==> config.mk <==
export PLATFORM = ihp-sg13g2
export DESIGN_NAME = cnn_tile_ctrl
export DESIGN_NICKNAME = d
export VERILOG_FILES = /design/src/rtl/cnn_tile_ctrl_pkg.sv /design/src/rtl/cnn_tile_ctrl_loop_cnt.sv /design/src/rtl/cnn_tile_ctrl.sv
export SDC_FILE = /design/constraint.sdc
export NUM_CORES = 1
export LEC_CHECK = 0
export BUFFER_PORTS_ARGS = -buffer_cell sg13g2_buf_2
export CORE_MARGIN = 35
export CORE_UTILIZATION = 60
export CTS_CLUSTER_DIAMETER = 100
export CTS_CLUSTER_SIZE = 8
export DETAILED_ROUTE_END_ITERATION = 16
export PLACE_DENSITY = 0.93
export SKIP_CTS_REPAIR_TIMING = 1
export SLEW_MARGIN = 25
export SYNTH_ARGS = -nofsm -noshare
export SYNTH_HDL_FRONTEND = slang
export SYNTH_SLANG_ARGS = --single-unit
==> constraint.sdc <==
create_clock -name clk -period 3.2 [get_ports clk]
set_input_delay 0.64 -clock clk [delete_from_list [all_inputs] [get_ports clk]]
set_output_delay 0.64 -clock clk [all_outputs]
set_load 0.03 [all_outputs]
==> src/rtl/cnn_tile_ctrl_pkg.sv <==
// cnn_tile_ctrl_pkg
//   Shared definitions for the CNN layer sequencer: default field widths
//   and the controller state encoding.
//   No ports; imported by cnn_tile_ctrl and cnn_loop_cnt.
package cnn_tile_ctrl_pkg;

    localparam int DEF_W_SIZE       = 9;
    localparam int DEF_W_CHANNEL    = 10;
    localparam int DEF_W_FRAME_SIZE = 18;
    localparam int DEF_W_TILE       = 8;
    localparam int DEF_TILE_CO      = 4;

    typedef enum logic [2:0] {
        ST_IDLE  = 3'd0,
        ST_FLOAD = 3'd1,
        ST_CSYNC = 3'd2,
        ST_DATA  = 3'd3,
        ST_PSYNC = 3'd4,
        ST_DONE  = 3'd5
    } state_t;

endpackage

==> src/rtl/cnn_tile_ctrl_loop_cnt.sv <==
// cnn_loop_cnt
//   Wrap counter used for each loop level of the layer walk. Advances by
//   'step' when enabled and returns to 0 once value + step reaches 'limit'.
//   Ports:
//     clk, rstn      clock, asynchronous active-low reset
//     en             advance this cycle
//     clear          synchronous return to 0 (has priority over en)
//     step [W-1:0]   increment
//     limit [W:0]    loop bound; one bit wider so value + step never wraps
//     value [W-1:0]  current count
//     is_last        value + step >= limit
//     wrap           en && is_last (counter returns to 0 this cycle)
module cnn_loop_cnt
    import cnn_tile_ctrl_pkg::*;
#(
    parameter int W = DEF_W_SIZE
) (
    input  logic         clk,
    input  logic         rstn,
    input  logic         en,
    input  logic         clear,
    input  logic [W-1:0] step,
    input  logic [W:0]   limit,
    output logic [W-1:0] value,
    output logic         is_last,
    output logic         wrap
);

    logic [W-1:0] r_value;
    logic [W:0]   w_sum;

    assign w_sum   = {1'b0, r_value} + {1'b0, step};
    assign is_last = (w_sum >= limit);
    assign wrap    = en & is_last;
    assign value   = r_value;

    // Count register: clear wins, otherwise step forward or wrap to zero.
    always_ff @(posedge clk or negedge rstn) begin
        if (!rstn) begin
            r_value <= '0;
        end else if (clear) begin
            r_value <= '0;
        end else if (en) begin
            r_value <= is_last ? '0 : w_sum[W-1:0];
        end
    end

endmodule

==> src/rtl/cnn_tile_ctrl.sv <==
// cnn_tile_ctrl
//   Layer sequencer: walks output-channel tiles x rows x cols x input
//   channels (stride 1 or 2), with a filter-load handshake per tile and a
//   psum-sync handshake per row.
//   Ports:
//     clk, rstn                       clock, asynchronous active-low reset
//     q_width/q_height/q_channel/
//     q_channel_out/q_stride2         layer configuration, latched at start
//     q_start                         start request (rising edge accepted)
//     fb_load_done, pb_sync_done      handshake completion pulses
//     o_fb_load_req                   filter load request level
//     o_ctrl_*_run                    phase strobes
//     o_layer_done, o_busy            completion pulse, busy level
//     o_row/o_col/o_chn/o_tile        current position
//     o_is_*                          boundary flags, valid while data runs
module cnn_tile_ctrl
    import cnn_tile_ctrl_pkg::*;
#(
    parameter int W_SIZE    = DEF_W_SIZE,
    parameter int W_CHANNEL = DEF_W_CHANNEL,
    parameter int TILE_CO   = DEF_TILE_CO,
    parameter int W_TILE    = DEF_W_TILE
) (
    input  logic                 clk,
    input  logic                 rstn,
    input  logic [W_SIZE-1:0]    q_width,
    input  logic [W_SIZE-1:0]    q_height,
    input  logic [W_CHANNEL-1:0] q_channel,
    input  logic [W_CHANNEL-1:0] q_channel_out,
    input  logic                 q_stride2,
    input  logic                 q_start,
    input  logic                 fb_load_done,
    input  logic                 pb_sync_done,
    output logic                 o_fb_load_req,
    output logic                 o_ctrl_csync_run,
    output logic                 o_ctrl_data_run,
    output logic                 o_ctrl_psync_run,
    output logic                 o_layer_done,
    output logic                 o_busy,
    output logic [W_SIZE-1:0]    o_row,
    output logic [W_SIZE-1:0]    o_col,
    output logic [W_CHANNEL-1:0] o_chn,
    output logic [W_TILE-1:0]    o_tile,
    output logic                 o_is_first_row,
    output logic                 o_is_last_row,
    output logic                 o_is_first_col,
    output logic                 o_is_last_col,
    output logic                 o_is_first_chn,
    output logic                 o_is_last_chn,
    output logic                 o_is_last_tile
);

    localparam int LOG2_TILE = $clog2(TILE_CO);

    state_t               r_state;
    state_t               w_state_next;
    logic                 r_start_s;
    logic                 r_start_prev;
    logic [W_SIZE-1:0]    r_width;
    logic [W_SIZE-1:0]    r_height;
    logic [W_CHANNEL-1:0] r_channel;
    logic [W_CHANNEL-1:0] r_channel_out;
    logic                 r_stride2;
    logic                 r_fb_load_req;
    logic                 r_csync_run;
    logic                 r_data_run;
    logic                 r_psync_run;
    logic                 r_layer_done;
    logic                 r_busy;

    logic                 w_start_edge;
    logic                 w_accept;
    logic                 w_zero_cfg;
    logic [W_SIZE-1:0]    w_step;
    logic [W_CHANNEL:0]   w_co_round;
    logic [W_CHANNEL:0]   w_tiles_full;
    logic [W_TILE:0]      w_tile_limit;
    logic [W_CHANNEL-1:0] w_chn;
    logic [W_SIZE-1:0]    w_col;
    logic [W_SIZE-1:0]    w_row;
    logic [W_TILE-1:0]    w_tile;
    logic                 w_chn_last;
    logic                 w_col_last;
    logic                 w_row_last;
    logic                 w_tile_last;
    logic                 w_chn_en;
    logic                 w_col_en;
    logic                 w_row_en;
    logic                 w_tile_en;

    // q_start is synchronised once, then compared with its previous sample,
    // so only a genuine low-to-high transition is accepted.
    always_ff @(posedge clk or negedge rstn) begin
        if (!rstn) begin
            r_start_s    <= 1'b0;
            r_start_prev <= 1'b0;
        end else begin
            r_start_s    <= q_start;
            r_start_prev <= r_start_s;
        end
    end

    assign w_start_edge = r_start_s & ~r_start_prev;
    assign w_accept     = (r_state == ST_IDLE) & w_start_edge;
    assign w_zero_cfg   = (q_width == '0) | (q_height == '0) |
                          (q_channel == '0) | (q_channel_out == '0);

    // Configuration is captured only at acceptance; later input changes
    // cannot disturb a running layer.
    always_ff @(posedge clk or negedge rstn) begin
        if (!rstn) begin
            r_width       <= '0;
            r_height      <= '0;
            r_channel     <= '0;
            r_channel_out <= '0;
            r_stride2     <= 1'b0;
        end else if (w_accept) begin
            r_width       <= q_width;
            r_height      <= q_height;
            r_channel     <= q_channel;
            r_channel_out <= q_channel_out;
            r_stride2     <= q_stride2;
        end
    end

    assign w_step       = {{(W_SIZE-2){1'b0}}, r_stride2, ~r_stride2};
    assign w_co_round   = {1'b0, r_channel_out} + (W_CHANNEL+1)'(TILE_CO - 1);
    assign w_tiles_full = w_co_round >> LOG2_TILE;
    assign w_tile_limit = (W_TILE+1)'(w_tiles_full);

    // chn is innermost; col steps on a channel wrap; row and tile advance
    // only when the psum sync for a row completes.
    assign w_chn_en  = (r_state == ST_DATA);
    assign w_col_en  = w_chn_en & w_chn_last;
    assign w_row_en  = (r_state == ST_PSYNC) & pb_sync_done;
    assign w_tile_en = w_row_en & w_row_last;

    cnn_loop_cnt #(.W(W_CHANNEL)) u_chn_cnt (
        .clk(clk), .rstn(rstn), .en(w_chn_en), .clear(w_accept),
        .step(W_CHANNEL'(1)), .limit({1'b0, r_channel}),
        .value(w_chn), .is_last(w_chn_last), .wrap()
    );

    cnn_loop_cnt #(.W(W_SIZE)) u_col_cnt (
        .clk(clk), .rstn(rstn), .en(w_col_en), .clear(w_accept),
        .step(w_step), .limit({1'b0, r_width}),
        .value(w_col), .is_last(w_col_last), .wrap()
    );

    cnn_loop_cnt #(.W(W_SIZE)) u_row_cnt (
        .clk(clk), .rstn(rstn), .en(w_row_en), .clear(w_accept),
        .step(w_step), .limit({1'b0, r_height}),
        .value(w_row), .is_last(w_row_last), .wrap()
    );

    cnn_loop_cnt #(.W(W_TILE)) u_tile_cnt (
        .clk(clk), .rstn(rstn), .en(w_tile_en), .clear(w_accept),
        .step(W_TILE'(1)), .limit(w_tile_limit),
        .value(w_tile), .is_last(w_tile_last), .wrap()
    );

    // Next-state logic. Handshake pulses are only looked at in the state
    // that waits for them, so stray pulses elsewhere have no effect.
    always_comb begin
        w_state_next = r_state;
        case (r_state)
            ST_IDLE: begin
                if (w_start_edge) begin
                    w_state_next = w_zero_cfg ? ST_DONE : ST_FLOAD;
                end
            end
            ST_FLOAD: begin
                if (fb_load_done) begin
                    w_state_next = ST_CSYNC;
                end
            end
            ST_CSYNC: w_state_next = ST_DATA;
            ST_DATA: begin
                if (w_chn_last && w_col_last) begin
                    w_state_next = ST_PSYNC;
                end
            end
            ST_PSYNC: begin
                if (pb_sync_done) begin
                    if (!w_row_last) begin
                        w_state_next = ST_CSYNC;
                    end else if (!w_tile_last) begin
                        w_state_next = ST_FLOAD;
                    end else begin
                        w_state_next = ST_DONE;
                    end
                end
            end
            ST_DONE: w_state_next = ST_IDLE;
            default: w_state_next = ST_IDLE;
        endcase
    end

    // State and strobes are registered from the next state so that every
    // strobe lines up exactly with the state it belongs to.
    always_ff @(posedge clk or negedge rstn) begin
        if (!rstn) begin
            r_state       <= ST_IDLE;
            r_fb_load_req <= 1'b0;
            r_csync_run   <= 1'b0;
            r_data_run    <= 1'b0;
            r_psync_run   <= 1'b0;
            r_layer_done  <= 1'b0;
            r_busy        <= 1'b0;
        end else begin
            r_state       <= w_state_next;
            r_fb_load_req <= (w_state_next == ST_FLOAD);
            r_csync_run   <= (w_state_next == ST_CSYNC);
            r_data_run    <= (w_state_next == ST_DATA);
            r_psync_run   <= (w_state_next == ST_PSYNC);
            r_layer_done  <= (w_state_next == ST_DONE);
            r_busy        <= (w_state_next == ST_FLOAD) | (w_state_next == ST_CSYNC) |
                             (w_state_next == ST_DATA)  | (w_state_next == ST_PSYNC);
        end
    end

    assign o_fb_load_req    = r_fb_load_req;
    assign o_ctrl_csync_run = r_csync_run;
    assign o_ctrl_data_run  = r_data_run;
    assign o_ctrl_psync_run = r_psync_run;
    assign o_layer_done     = r_layer_done;
    assign o_busy           = r_busy;
    assign o_row            = w_row;
    assign o_col            = w_col;
    assign o_chn            = w_chn;
    assign o_tile           = w_tile;

    // Flags are only meaningful while data runs; outside that they stay low.
    assign o_is_first_row = r_data_run & (w_row == '0);
    assign o_is_last_row  = r_data_run & w_row_last;
    assign o_is_first_col = r_data_run & (w_col == '0);
    assign o_is_last_col  = r_data_run & w_col_last;
    assign o_is_first_chn = r_data_run & (w_chn == '0);
    assign o_is_last_chn  = r_data_run & w_chn_last;
    assign o_is_last_tile = r_data_run & w_tile_last;

endmodule
# ---- Word level (Yosys, flattened, before mapping)
# Index checks and enable logic that the tools add are counted.
dict set report word_totals {
  register_bits 86
  in_bits 44
  output_inout_bits 49
  word_cells 89
}
dict set report op_classes {
  addsub 5
  magnitude_cmp 4
  eq_ne 9
  n_mux 20
  n_bitwise 20
  n_reduce_logical 13
}
# cell count
set ops {}
lappend ops {{$mux 9} 6}
lappend ops {{$logic_not 9->1} 4}
lappend ops {{$logic_not 10->1} 3}
lappend ops {{$mux 10} 3}
lappend ops {{$mux 8} 3}
lappend ops {{$mux 3} 7}
lappend ops {{$add 9x2->10} 2}
lappend ops {{$ge 10x9->1} 2}
lappend ops {{$pmux 3 s5} 1}
lappend ops {{$and 1x1->1} 12}
lappend ops {{$eq 3x2->1 const B} 4}
lappend ops {{$add 10x1->11 const B} 1}
lappend ops {{$add 10x2->11 const B} 1}
lappend ops {{$ge 11x10->1} 1}
lappend ops {{$add 8x1->9 const B} 1}
lappend ops {{$eq 3x3->1 const B} 3}
lappend ops {{$ge 9x9->1} 1}
lappend ops {{$reduce_bool 2->1} 4}
lappend ops {{$eq 3x1->1 const B} 2}
lappend ops {{$or 1x1->1} 6}
lappend ops {{$logic_not 3->1} 1}
lappend ops {{$not 1->1} 2}
lappend ops {{$logic_and 1x1->1} 1}

# ---- Longest topological paths before layout
# Gate-level depths: netlist of the first run.
dict set report logic_depth {
  depth_word 11
  ltp_mapped 13
  depth_no_buf 9
}

# ---- Hierarchy
# A second synthesis of the first run with hierarchy kept.
dict set report unflattened {
  cells_unflattened 902
  area_unflattened_um2 12469.6
}
# module instances cells_each area_per_inst_um2 seq_area_each_um2
set modules_own_cells {}
lappend modules_own_cells {cnn_tile_ctrl 1 192 4164.0 2449.4}
lappend modules_own_cells {{cnn_loop_cnt (u_col_cnt ...)} 2 166 1957.6 440.9}
lappend modules_own_cells {{cnn_loop_cnt (u_chn_cnt)} 1 245 2777.5 489.9}
lappend modules_own_cells {{cnn_loop_cnt (u_tile_cnt)} 1 133 1612.9 391.9}

# ---- Least setup slack after synthesis of the first run
# No wires, ideal clock.
dict set report synth_path {
  path_type {register to output}
  startpoint {register u_tile_cnt.r_value[1] (netlist: u_tile_cnt.value[1])}
  endpoint {output o_is_last_tile}
  arrival_time_ps 1537
  required_time_ps 2560
  slack_ps 1023
  stages_incl_launch_ff 10
  n_path_buf 2
  path_cell_list {dfrbpq_1 -> buf_2 -> and4_1 -> buf_2 -> and2_1 -> nand2_1 -> xnor2_1 -> a221oi_1 -> a221oi_1 -> nor3_1}
}
dict set report synth_between {
  elab_chain_cells 3
}
# item line_no
set synth_lines {}
lappend synth_lines {{from (decl)} cnn_tile_ctrl_loop_cnt.sv:29} ;# logic [W-1:0] r_value;
lappend synth_lines {{from (signal assigned)} cnn_tile_ctrl_loop_cnt.sv:44} ;# r_value <= is_last ? '0 : w_sum[W-1:0];
lappend synth_lines {{$add 8x1->9} cnn_tile_ctrl_loop_cnt.sv:32} ;# assign w_sum = {1'b0, r_value} + {1'b0, step};
lappend synth_lines {{$ge 9x9->1} cnn_tile_ctrl_loop_cnt.sv:33} ;# assign is_last = (w_sum >= limit);
lappend synth_lines {{$and 1x1->1} cnn_tile_ctrl.sv:240} ;# assign o_is_last_tile = r_data_run & w_tile_last;
lappend synth_lines {{to (decl)} cnn_tile_ctrl.sv:50} ;# output logic o_is_last_tile
# No other way between the ends.

# ---- Worst setup path after layout of the first run
dict set report layout_path {
  startpoint {register r_stride2}
  endpoint {output o_is_last_row}
}
dict set report layout_between {
  elab_chain_cells 4
}
# item line_no
set layout_lines {}
lappend layout_lines {{from (decl)} cnn_tile_ctrl.sv:63} ;# logic r_stride2;
lappend layout_lines {{from (signal assigned)} cnn_tile_ctrl.sv:122} ;# r_stride2 <= q_stride2;
lappend layout_lines {{$not 1->1} cnn_tile_ctrl.sv:126} ;# assign w_step = {{(W_SIZE-2){1'b0}}, r_stride2, ~r_stride2};
lappend layout_lines {{$add 9x2->10 (*)} cnn_tile_ctrl_loop_cnt.sv:32}
lappend layout_lines {{$ge 10x9->1 (*)} cnn_tile_ctrl_loop_cnt.sv:33}
lappend layout_lines {{$and 1x1->1 (*)} cnn_tile_ctrl.sv:235} ;# assign o_is_last_row = r_data_run & w_row_last;
lappend layout_lines {{to (decl)} cnn_tile_ctrl.sv:45} ;# output logic o_is_last_row,
# Every way passes the cells marked *; elsewhere a longest branch is shown, timed or not.

==> flow_summary.ini, run 1 <==
[floorplanning]
rows = 33
io_pins = 93
dieHeight_um = 200
dieArea_mm2 = 0.0400
die_w_um = 200
coreArea_mm2 = 0.0162
initial_core_util = 0.627
taps = 0

[worst_hold_path]
hold_path_end = r_start_prev$_DFF_PN0_
worst_hold_startpoint = r_start_s$_DFF_PN0_
min_path_cells = 0
hp-class = reg -> reg

[worst_setup_path]
timing.rr.start = r_stride2$_DFFE_PN0P_
path_max_fanout = 6
crit_chain = buf_1 -> o21ai_1 -> nor4_1 -> nor3_1 -> a221oi_1 -> a21o_1 -> a21oi_1 -> nor3_1 -> buf_2
reg2reg_setup_slack_ps = 790
critical_path_class = reg -> out
worstPathRequired_ps = 2560
cpMaxStageDelayCell = nor4_1
endpoint_kind = primary output
rr_worst_depth = 11
cp_common_cell = nor3_1
worstReg2RegEnd = u_tile_cnt.value[3]$_DFFE_PN0P_
critical_path_arrival_ps = 2080
critPathMaxStageDelay_ps = 250
cp-start-kind = register

[grt]
use_metal4 = 0.00243
metal3_usage = 0.106
grt_use_total = 0.0771
grt_max_degree = 17
grt_use_metal2 = 0.212
grt.busiest_layer = Metal2
overflow = 0
grt_first_pass_wirelength_mm = 35.6
antenna_found_initial = 0
grt_pass1_vias = 5198

[sta]
rsz0062_at_grt = no
holdWs_ps = 255
fin_setup_tns_ps = 0
max_freq_mhz = 368
finalHoldViolCount = 0
post-route-min-period_ps = 2720
drv_fanout = 1
skew_ps = 6.77
relSlewSlack = 0.859
slew_violations = 0
setup_viol = 0
finalCritPeriodShare = 0.849
worst_slack_ps = 483
worstMarginPinSlew_ps = 355

[logic_synthesis]
syn_nets = 746
ys_seq_area_frac = 0.416
synthCells = 702
yosys_most_used_dff = dfrbpq_1
synth_most_common_cell = o21ai_1
ys_seq_elements = 86
netlist_area_mm2 = 0.0101
synthDistinctLibCells = 36
avgSynthCellArea_um2 = 14.4
synthTopCellsByArea = dfrbpq_1 (42%), o21ai_1 (8.0%), mux2_1 (4.5%), nand2_1 (4.2%), a21oi_1 (3.5%)
yosys.area.top_type = dfrbpq_1
yosysWarningCount = 1
yosys-top-cells-count = o21ai_1 (89), dfrbpq_1 (86), inv_1 (60)
synth_top_area_frac = 0.416

[final_layout]
instances_no_fill = 817
nets = 853
drive_gt1_frac = 0.147
synthToLayoutAreaGrowth_pct = 11.3
antenna-diode-count = 0

[route]
viasPerCell = 6.93
num_vias = 5665
wl_mm = 23.2
dr.pass1.iters = 5
wl_per_cell_um = 28.4
drc_errors = 0
ant_nets = 0
drt_iter0_markers = 382

[cts]
path_clk_slew_ps = 40
clk_latency_ps = 340
root_buffer = buf_4
h-tree-depth = 4
cts_tree = built
cts_buffers = 17
clockBufferDepth = 2
cts_num_sinks = 86

[power]
p_clk_frac = 0.144
p_leak_nw = 375
switching_share = 0.344
seqPwrFrac = 0.487
p_per_area_mw_per_mm2 = 412
ir_drop_mv = 6.75
p_comb_frac = 0.368
p_sw_mw = 1.60
p_int_mw = 3.05
power_mw = 4.65

[placement]
io_buffers = 92
placed_cells = 790
place_worst_setup_slack_ps = 905
hpwl_mm = 18.5
routabilityCongestion = 0.531

[job]
maxCapViolations = 0

[outcome]
violations = max-fanout violations
status = complete, but fails checks
==> cell usage in the layout, fill, tap and decap left out, types with 4 or more instances in the layout <==
| cell type | n |
|---|---|
| nand2_1 | 58 |
| a21o_1 | 24 |
| buf_1 | 44 |
| xnor2_1 | 12 |
| a21oi_1 | 39 |
| a221oi_1 | 20 |
| and2_1 | 17 |
| dfrbpq_1 | 86 |
| nor3_2 | 4 |
| buf_2 | 92 |
| nand2b_1 | 18 |
| o21ai_1 | 89 |
| nor3_1 | 28 |
| nand4_1 | 14 |
| nor4_1 | 17 |
| nand3_1 | 25 |
| mux2_1 | 25 |
| nor2_1 | 43 |
| or2_1 | 13 |
| inv_1 | 70 |
| nor2b_1 | 24 |
| buf_8 | 16 |
| a22oi_1 | 15 |
==> cell type report <==
cell class              instances  area [µm²]
clock buffers                  17         392
clock inverters                10        54.4
fillers                       749        4890
inverters                      61         334
multi-input cells             507        5130
flip-flops and latches         86        4210
repair buffers                136        1150
==> registers in the layout, indices dropped and copies added, names as in the netlist <==
name	count
r_start_s	1
o_ctrl_psync_run	1
u_tile_cnt.value	8
u_row_cnt.value	9
r_channel	10
o_layer_done	1
r_stride2	1
r_state	3
r_height	9
o_ctrl_data_run	1
u_col_cnt.value	9
o_fb_load_req	1
u_chn_cnt.value	10
r_start_prev	1
r_channel_out	10
r_width	9
o_busy	1
o_ctrl_csync_run	1
==> cells by family (layout without fill, tap and decap cells) <==
family / after synthesis / count (layout) / share of synthesized area
buffers and inverters: 109 / 224 / 0.0782
xor gates and xnor gates: 15 / 15 / 0.0215
muxes: 25 / 25 / 0.0447
DFF: 86 / 86 / 0.416
AOI/OAI and AO/OA: 188 / 188 / 0.191
and+or+nand+nor: 279 / 279 / 0.249
==> power by group through the flow <==
stage	combinational [mW]	sequential (mW)	clock, mW
floorplan	1.24	2.28	0
global placement	1.61	2.26	0
detailed placement	1.68	2.28	0
CTS	1.71	2.26	0.681
global route	1.87	2.31	0.725
finish	1.71	2.27	0.671
==> worst max-delay path: cells and delay by family, from the launching register on <==
kind,cells,cell delay [ps]
simple gates,3,500
buf+inv,2,320
flops,1,220
compound gates,4,700
==> per-layer routing <==
layer   share of wire  wire (µm)
Metal5         0.0020         46
Metal4          0.081       1870
Metal3           0.40       9190
Metal2           0.52      12100
==> metrics by stage <==
| stage | util | cell area (µm²) |
|---|---|---|
| final | 0.698 | 11300 |
| after global routing | 0.698 | 11300 |
| after CTS | 0.698 | 11300 |
| after detailed placement | 0.670 | 10800 |
| after global placement | 0.670 | 10800 |
| after floorplan | - | 10100 |
==> how the worst max path moves through the flow <==
stage | end | from
3_5_place_dp | u_tile_cnt.value[3]$_DFFE_PN0P_ | r_stride2$_DFFE_PN0P_
3_3_place_gp | o_is_last_chn | u_chn_cnt.value[3]$_DFFE_PN0P_
5_1_grt | o_is_last_row | r_stride2$_DFFE_PN0P_
2_1_floorplan | o_is_last_tile | u_tile_cnt.value[1]$_DFFE_PN0P_
4_1_cts | o_is_last_row | r_stride2$_DFFE_PN0P_
6_report | o_is_last_row | r_stride2$_DFFE_PN0P_
(Power assumes the default switching activity.)
==> inputs of run 2 (changes only) <==
--- a/config.mk
+++ b/config.mk
@@ -7,11 +7,11 @@
 export LEC_CHECK = 0
 export BUFFER_PORTS_ARGS = -buffer_cell sg13g2_buf_2
 export CORE_MARGIN = 35
-export CORE_UTILIZATION = 60
+export CORE_UTILIZATION = 58
 export CTS_CLUSTER_DIAMETER = 100
 export CTS_CLUSTER_SIZE = 8
 export DETAILED_ROUTE_END_ITERATION = 16
-export PLACE_DENSITY = 0.93
+export PLACE_DENSITY = 0.9
 export SKIP_CTS_REPAIR_TIMING = 1
 export SLEW_MARGIN = 25
 export SYNTH_ARGS = -nofsm -noshare
==> constraint.sdc (replaced) <==
create_clock -name clk -period 2.6 [get_ports clk]
set_input_delay 0.52 -clock clk [delete_from_list [all_inputs] [get_ports clk]]
set_output_delay 0.52 -clock clk [all_outputs]
set_load 0.03 [all_outputs]
==> run 2 against run 1 <==
Compared with the run above:
- the flow still finishes with violations (max-fanout violations)
- register-to-register slack worse by 380 ps
- critical path depth is 1 lower
- utilization is 3.0 points lower
- first-iteration DRC count is 16% higher
- power is 23% higher
- critical endpoint unchanged
==> flow_summary.ini, run 2 (same netlist as run 1, synthesis figures left out) <==
[outcome]
status = complete, but fails checks
violations = max-fanout violations

[sta]
finalCritPeriodShare = 0.936
relSlewSlack = 0.838
setup_viol = 0
post-route-min-period_ps = 2430
drv_fanout = 1
worstMarginPinSlew_ps = 406
finalHoldViolCount = 0
slew_violations = 0
max_freq_mhz = 411
skew_ps = 4.38

[cts]
clockBufferDepth = 2
cts_buffers = 17
root_buffer = buf_4
cts_tree = built
cts_num_sinks = 86
h-tree-depth = 4
path_clk_slew_ps = 40
clk_latency_ps = 340

[final_layout]
instances_no_fill = 822
fin_util = 0.667
nets = 858
drive_gt1_frac = 0.148
layout_commonest_cell = buf_2
final_cell_mix = buf_2 (94), o21ai_1 (89), dfrbpq_1 (86), inv_1 (70), nand2_1 (58)
synthToLayoutAreaGrowth_pct = 11.7
antenna-diode-count = 0

[grt]
antenna_found_initial = 0
grt_max_degree = 17
grt_pass1_vias = 5184
grt_first_pass_wirelength_mm = 35.0
grt_use_total = 0.0726
overflow = 0

[route]
metal2_length_mm = 12.3
ant_nets = 0
wl_per_cell_um = 28.4
route.metal4.wl_mm = 1.43
dr.pass1.iters = 5
num_vias = 5547
drt_iter0_markers = 445
drc_errors = 0
viasPerCell = 6.75
wl_mm = 23.3
wl_metal3_mm = 9.54

[worst_setup_path]
cp_common_cell = nor3_1
worstPathRequired_ps = 2080
path_max_fanout = 8
cp_top_family = compound AO/OA/AOI/OAI gates
crit_chain = o21ai_1 -> nor4_1 -> nor3_1 -> a221oi_1 -> a21o_1 -> a21oi_1 -> nor3_1 -> buf_2
critical_path_arrival_ps = 1910
critical_path_class = reg -> out
cpMaxStageDelayCell = dfrbpq_1
critPathBufInv = 1
reg2reg_setup_slack_ps = 410
critPathMaxStageDelay_ps = 260
cp-start-kind = register
endpoint_kind = primary output

[floorplanning]
dieArea_mm2 = 0.0409
coreArea_mm2 = 0.0170
rows = 34
dieHeight_um = 202
die_w_um = 202
taps = 0
initial_core_util = 0.598
io_pins = 93

[placement]
io_buffers = 92
routabilityCongestion = 0.528
hpwl_mm = 18.6
placed_cells = 790

[power]
p_leak_nw = 417
power_mw = 5.72
ir_drop_mv = 6.15
p_per_area_mw_per_mm2 = 505

[worst_hold_path]
hp-class = reg -> reg

[job]
maxCapViolations = 0
-- run 2: final cells by class --
class | count | area, µm²
Fill cell | 844 | 5650
Multi-Input combinational cell | 507 | 5130
Sequential cell | 86 | 4210
Timing Repair Buffer | 141 | 1190
Clock buffer | 17 | 392
Inverter | 61 | 334
Clock inverter | 10 | 54.4
-- run 2: worst register-to-register path, stage by stage (launching register included) --
cell and delay, ps:
dfrbpq_1 260, o21ai_1 260, nor3_2 280, nand2_1 160
a22oi_1 190, nand2_1 130, nor3_2 210, nor2_1 190
buf_1 150, nor3_1 140, a21o_1 100
-- run 2: through the flow --
stage | worst slack [ps] | hold WS [ps] | setup TNS (ps) | instance area, µm²
after floorplan | 543 | 202 | 0 | 10100
after global placement | 477 | 211 | 0 | 10800
after global routing | -16.9 | 238 | -16.9 | 11300
final | 168 | 227 | 0 | 11300
after CTS | 82.0 | 227 | 0 | 11300
after detailed placement | 381 | 212 | 0 | 10800
-- run 2: worst paths after layout --
path / startpoint / to / cells after the start
min reg2reg: r_start_s$_DFF_PN0_ / r_start_prev$_DFF_PN0_ / 0
min: r_start_s$_DFF_PN0_ / r_start_prev$_DFF_PN0_ / 0
max: u_row_cnt.value[1]$_DFFE_PN0P_ / o_is_last_row / 8
min in group asynchronous: rstn / r_channel_out[5]$_DFFE_PN0P_ / 1
max in group asynchronous: rstn / u_chn_cnt.value[4]$_DFFE_PN0P_ / 4
max reg2reg: u_row_cnt.value[1]$_DFFE_PN0P_ / u_tile_cnt.value[3]$_DFFE_PN0P_ / 10
-- run 2: power breakdown --
group,internal (mW),switching [mW]
sequential,2.44,0.350
combinational,0.844,1.26
clock,0.476,0.356
-- run 2: routing by layer --
metal / GRT usage / vias to the layer above / share of wire
Metal1: - / 2754 / -
Metal2: 0.189 / 2521 / 0.53
Metal3: 0.108 / 270 / 0.41
Metal4: 0.00261 / 2 / 0.062
Metal5: 0 / - / 0.00021
==> inputs of run 3 (changes only) <==
--- a/config.mk
+++ b/config.mk
@@ -7,13 +7,14 @@
 export LEC_CHECK = 0
 export BUFFER_PORTS_ARGS = -buffer_cell sg13g2_buf_2
 export CORE_MARGIN = 35
-export CORE_UTILIZATION = 58
+export CORE_UTILIZATION = 60
 export CTS_CLUSTER_DIAMETER = 100
 export CTS_CLUSTER_SIZE = 8
 export DETAILED_ROUTE_END_ITERATION = 16
-export PLACE_DENSITY = 0.9
+export PLACE_DENSITY = 0.91
 export SKIP_CTS_REPAIR_TIMING = 1
 export SLEW_MARGIN = 25
 export SYNTH_ARGS = -nofsm -noshare
 export SYNTH_HDL_FRONTEND = slang
+export SYNTH_HIERARCHICAL = 1
 export SYNTH_SLANG_ARGS = --single-unit
==> run 3 against run 2 <==
Compared with the run above:
- the flow finishes with violations (max-fanout violations, negative setup slack)
- combinational power increased by 71%
- clock skew increased by 2.0 ps
- area after synthesis increased by 23%
- sequential cell count unchanged
- register-to-register slack got worse by 410 ps
- power increased by 37%
- routed wire length increased by 24%
- critical path depth increased by 5
- largest power group is now combinational cells
- worst hold slack got worse by 18 ps
- largest cell class unchanged
- critical endpoint unchanged
- global-route usage increased by 0.73 points
==> flow_summary.ini, run 3 <==
[outcome]
status = complete, but fails checks
violations = max-fanout violations, negative setup slack

[floorplanning]
die_w_um = 214
coreArea_mm2 = 0.0201
initial_core_util = 0.620
rows = 37
dieHeight_um = 214
io_pins = 93
dieArea_mm2 = 0.0458
taps = 0

[cts]
h-tree-depth = 4
cts_num_sinks = 86
clk_latency_ps = 300
root_buffer = buf_8
path_clk_slew_ps = 30
cts_buffers = 17
cts_tree = built
clockBufferDepth = 2

[placement]
hpwl_mm = 21.9
io_buffers = 92
dpl_cell_area_mm2 = 0.0146
routabilityCongestion = 0.544

[sta]
finalHoldViolCount = 0
worst_slack_ps = -245
holdWs_ps = 209
rsz0062_at_grt = yes
setup_viol = 4
max_freq_mhz = 352
drv_fanout = 1
slew_violations = 0
worstMarginPinSlew_ps = 326
post-route-min-period_ps = 2840
relSlewSlack = 0.870
skew_ps = 6.37
finalCritPeriodShare = 1.09

[worst_setup_path]
critPathBufInv = 2
endpoint_kind = primary output
crit_chain = a22oi_1 -> o21ai_1 -> nand3_1 -> nand4_1 -> and3_2 -> xnor2_1 -> and2_1 -> o21ai_1 -> o21ai_1 -> nor4_2 -> buf_2 -> and2_1 -> buf_8
path_max_fanout = 5
critical_path_class = reg -> out
cpMaxStageDelayCell = dfrbpq_2
cp_common_cell = o21ai_1
cp_top_family = simple AND/OR/NAND/NOR gates
cp-start-kind = register
worstPathRequired_ps = 2080
critical_path_arrival_ps = 2320
critPathMaxStageDelay_ps = 230

[logic_synthesis]
avgSynthCellArea_um2 = 13.8
yosysWarningCount = 7
synthCells = 899
netlist_area_mm2 = 0.0124

[job]
maxCapViolations = 0

[power]
p_per_area_mw_per_mm2 = 495
power_mw = 7.82
p_leak_nw = 367
ir_drop_mv = 13.5

[grt]
grt_use_total = 0.0799
antenna_found_initial = 0
grt_pass1_vias = 6898
grt_first_pass_wirelength_mm = 43.5
overflow = 0
grt_max_degree = 17

[route]
drt_iter0_markers = 554
wl_per_cell_um = 23.3
dr.pass1.iters = 4
ant_nets = 0
num_vias = 7378
wl_mm = 29.0
viasPerCell = 5.93
drc_errors = 0

[final_layout]
drive_gt1_frac = 0.133
antenna-diode-count = 0
nets = 1280
synthToLayoutAreaGrowth_pct = 26.9
fill_cells = 897
final_cell_mix = tielo (133), buf_2 (102), buf_1 (91), o21ai_1 (81), dfrbpq_1 (80)
layout_commonest_cell = tielo
final_cell_area_mm2 = 0.0158

[worst_hold_path]
hp-class = reg -> reg
-- run 3: cell count changes in the layout (fill, tap and decap cells not counted), moves of 20 or more --
| cell | previous run | this run |
|---|---|---|
| xnor2_1 | 12 | 48 |
| nand3_1 | 25 | 45 |
| nor2_1 | 43 | 75 |
| tielo | 0 | 133 |
| buf_1 | 47 | 91 |
-- run 3: routing by layer --
| metal | track usage | wire (µm) | up-vias |
|---|---|---|---|
| Metal1 | - | - | 3772 |
| Metal3 | 0.121 | 12100 | 293 |
| Metal5 | 0 | 12 | - |
| Metal4 | 0.00115 | 1460 | 2 |
| Metal2 | 0.207 | 15500 | 3311 |
-- run 3: area by class of cell --
class	instances	area (µm²)	area share
Timing Repair Buffer	199	1710	0.108
Clock inverter	10	54.4	0.00345
Inverter	60	347	0.0219
Multi-Input combinational cell	728	7670	0.485
Tie cell	144	1050	0.0662
Sequential cell	86	4220	0.267
Clock buffer	17	749	0.0474
-- run 3: through the flow --
stage | setup TNS (ps) | utilization | std cells | setup WS [ps]
final | -680 | 0.787 | 1244 | -245
after global routing | -2110 | 0.787 | 1244 | -355
after CTS | -1360 | 0.767 | 1212 | -348
after detailed placement | -38.7 | 0.727 | 1185 | -19.5
after global placement | 0 | 0.727 | 1185 | 55.7
after floorplan | 0 | - | 1041 | 12.1
-- run 3: final timing paths --
check | from | endpoint | slack [ps] | cells past startpoint
max in group asynchronous | rstn | r_height[5]$_DFFE_PN0P_ | 1500 | 4
worst max-delay path | r_stride2$_DFFE_PN0P_ | o_is_last_row | -240 | 13
worst min-delay path | r_start_s$_DFF_PN0_ | r_start_prev$_DFF_PN0_ | 210 | 0
worst min register to register | r_start_s$_DFF_PN0_ | r_start_prev$_DFF_PN0_ | 210 | 0
min in group asynchronous | rstn | u_chn_cnt/value[7]$_DFFE_PN0P_ | 470 | 1
worst max register to register | r_stride2$_DFFE_PN0P_ | o_busy$_DFF_PN0_ | 0 | 18
-- run 3: worst register-to-register path: stages, from the launching register on --
cell and delay [ps]:
dfrbpq_2 220, inv_4 40, buf_2 80, a22oi_1 80
o21ai_1 180, nand2_1 100, xnor2_1 120, a221oi_1 210
a21o_1 170, a21oi_2 70, a221oi_1 210, nor4_2 80
nor4_2 180, buf_1 140, nand3_1 110, and2_2 140
nor2_2 80, a221oi_1 100, or4_1 170
-- run 3: power breakdown --
| part | switching (mW) | internal (mW) | total [mW] |
|---|---|---|---|
| Clock | 0.443 | 0.932 | 1.38 |
| Combinational | 2.04 | 1.55 | 3.59 |
| Sequential | 0.362 | 2.49 | 2.85 |
| Total | 2.84 | 4.97 | 7.82 |
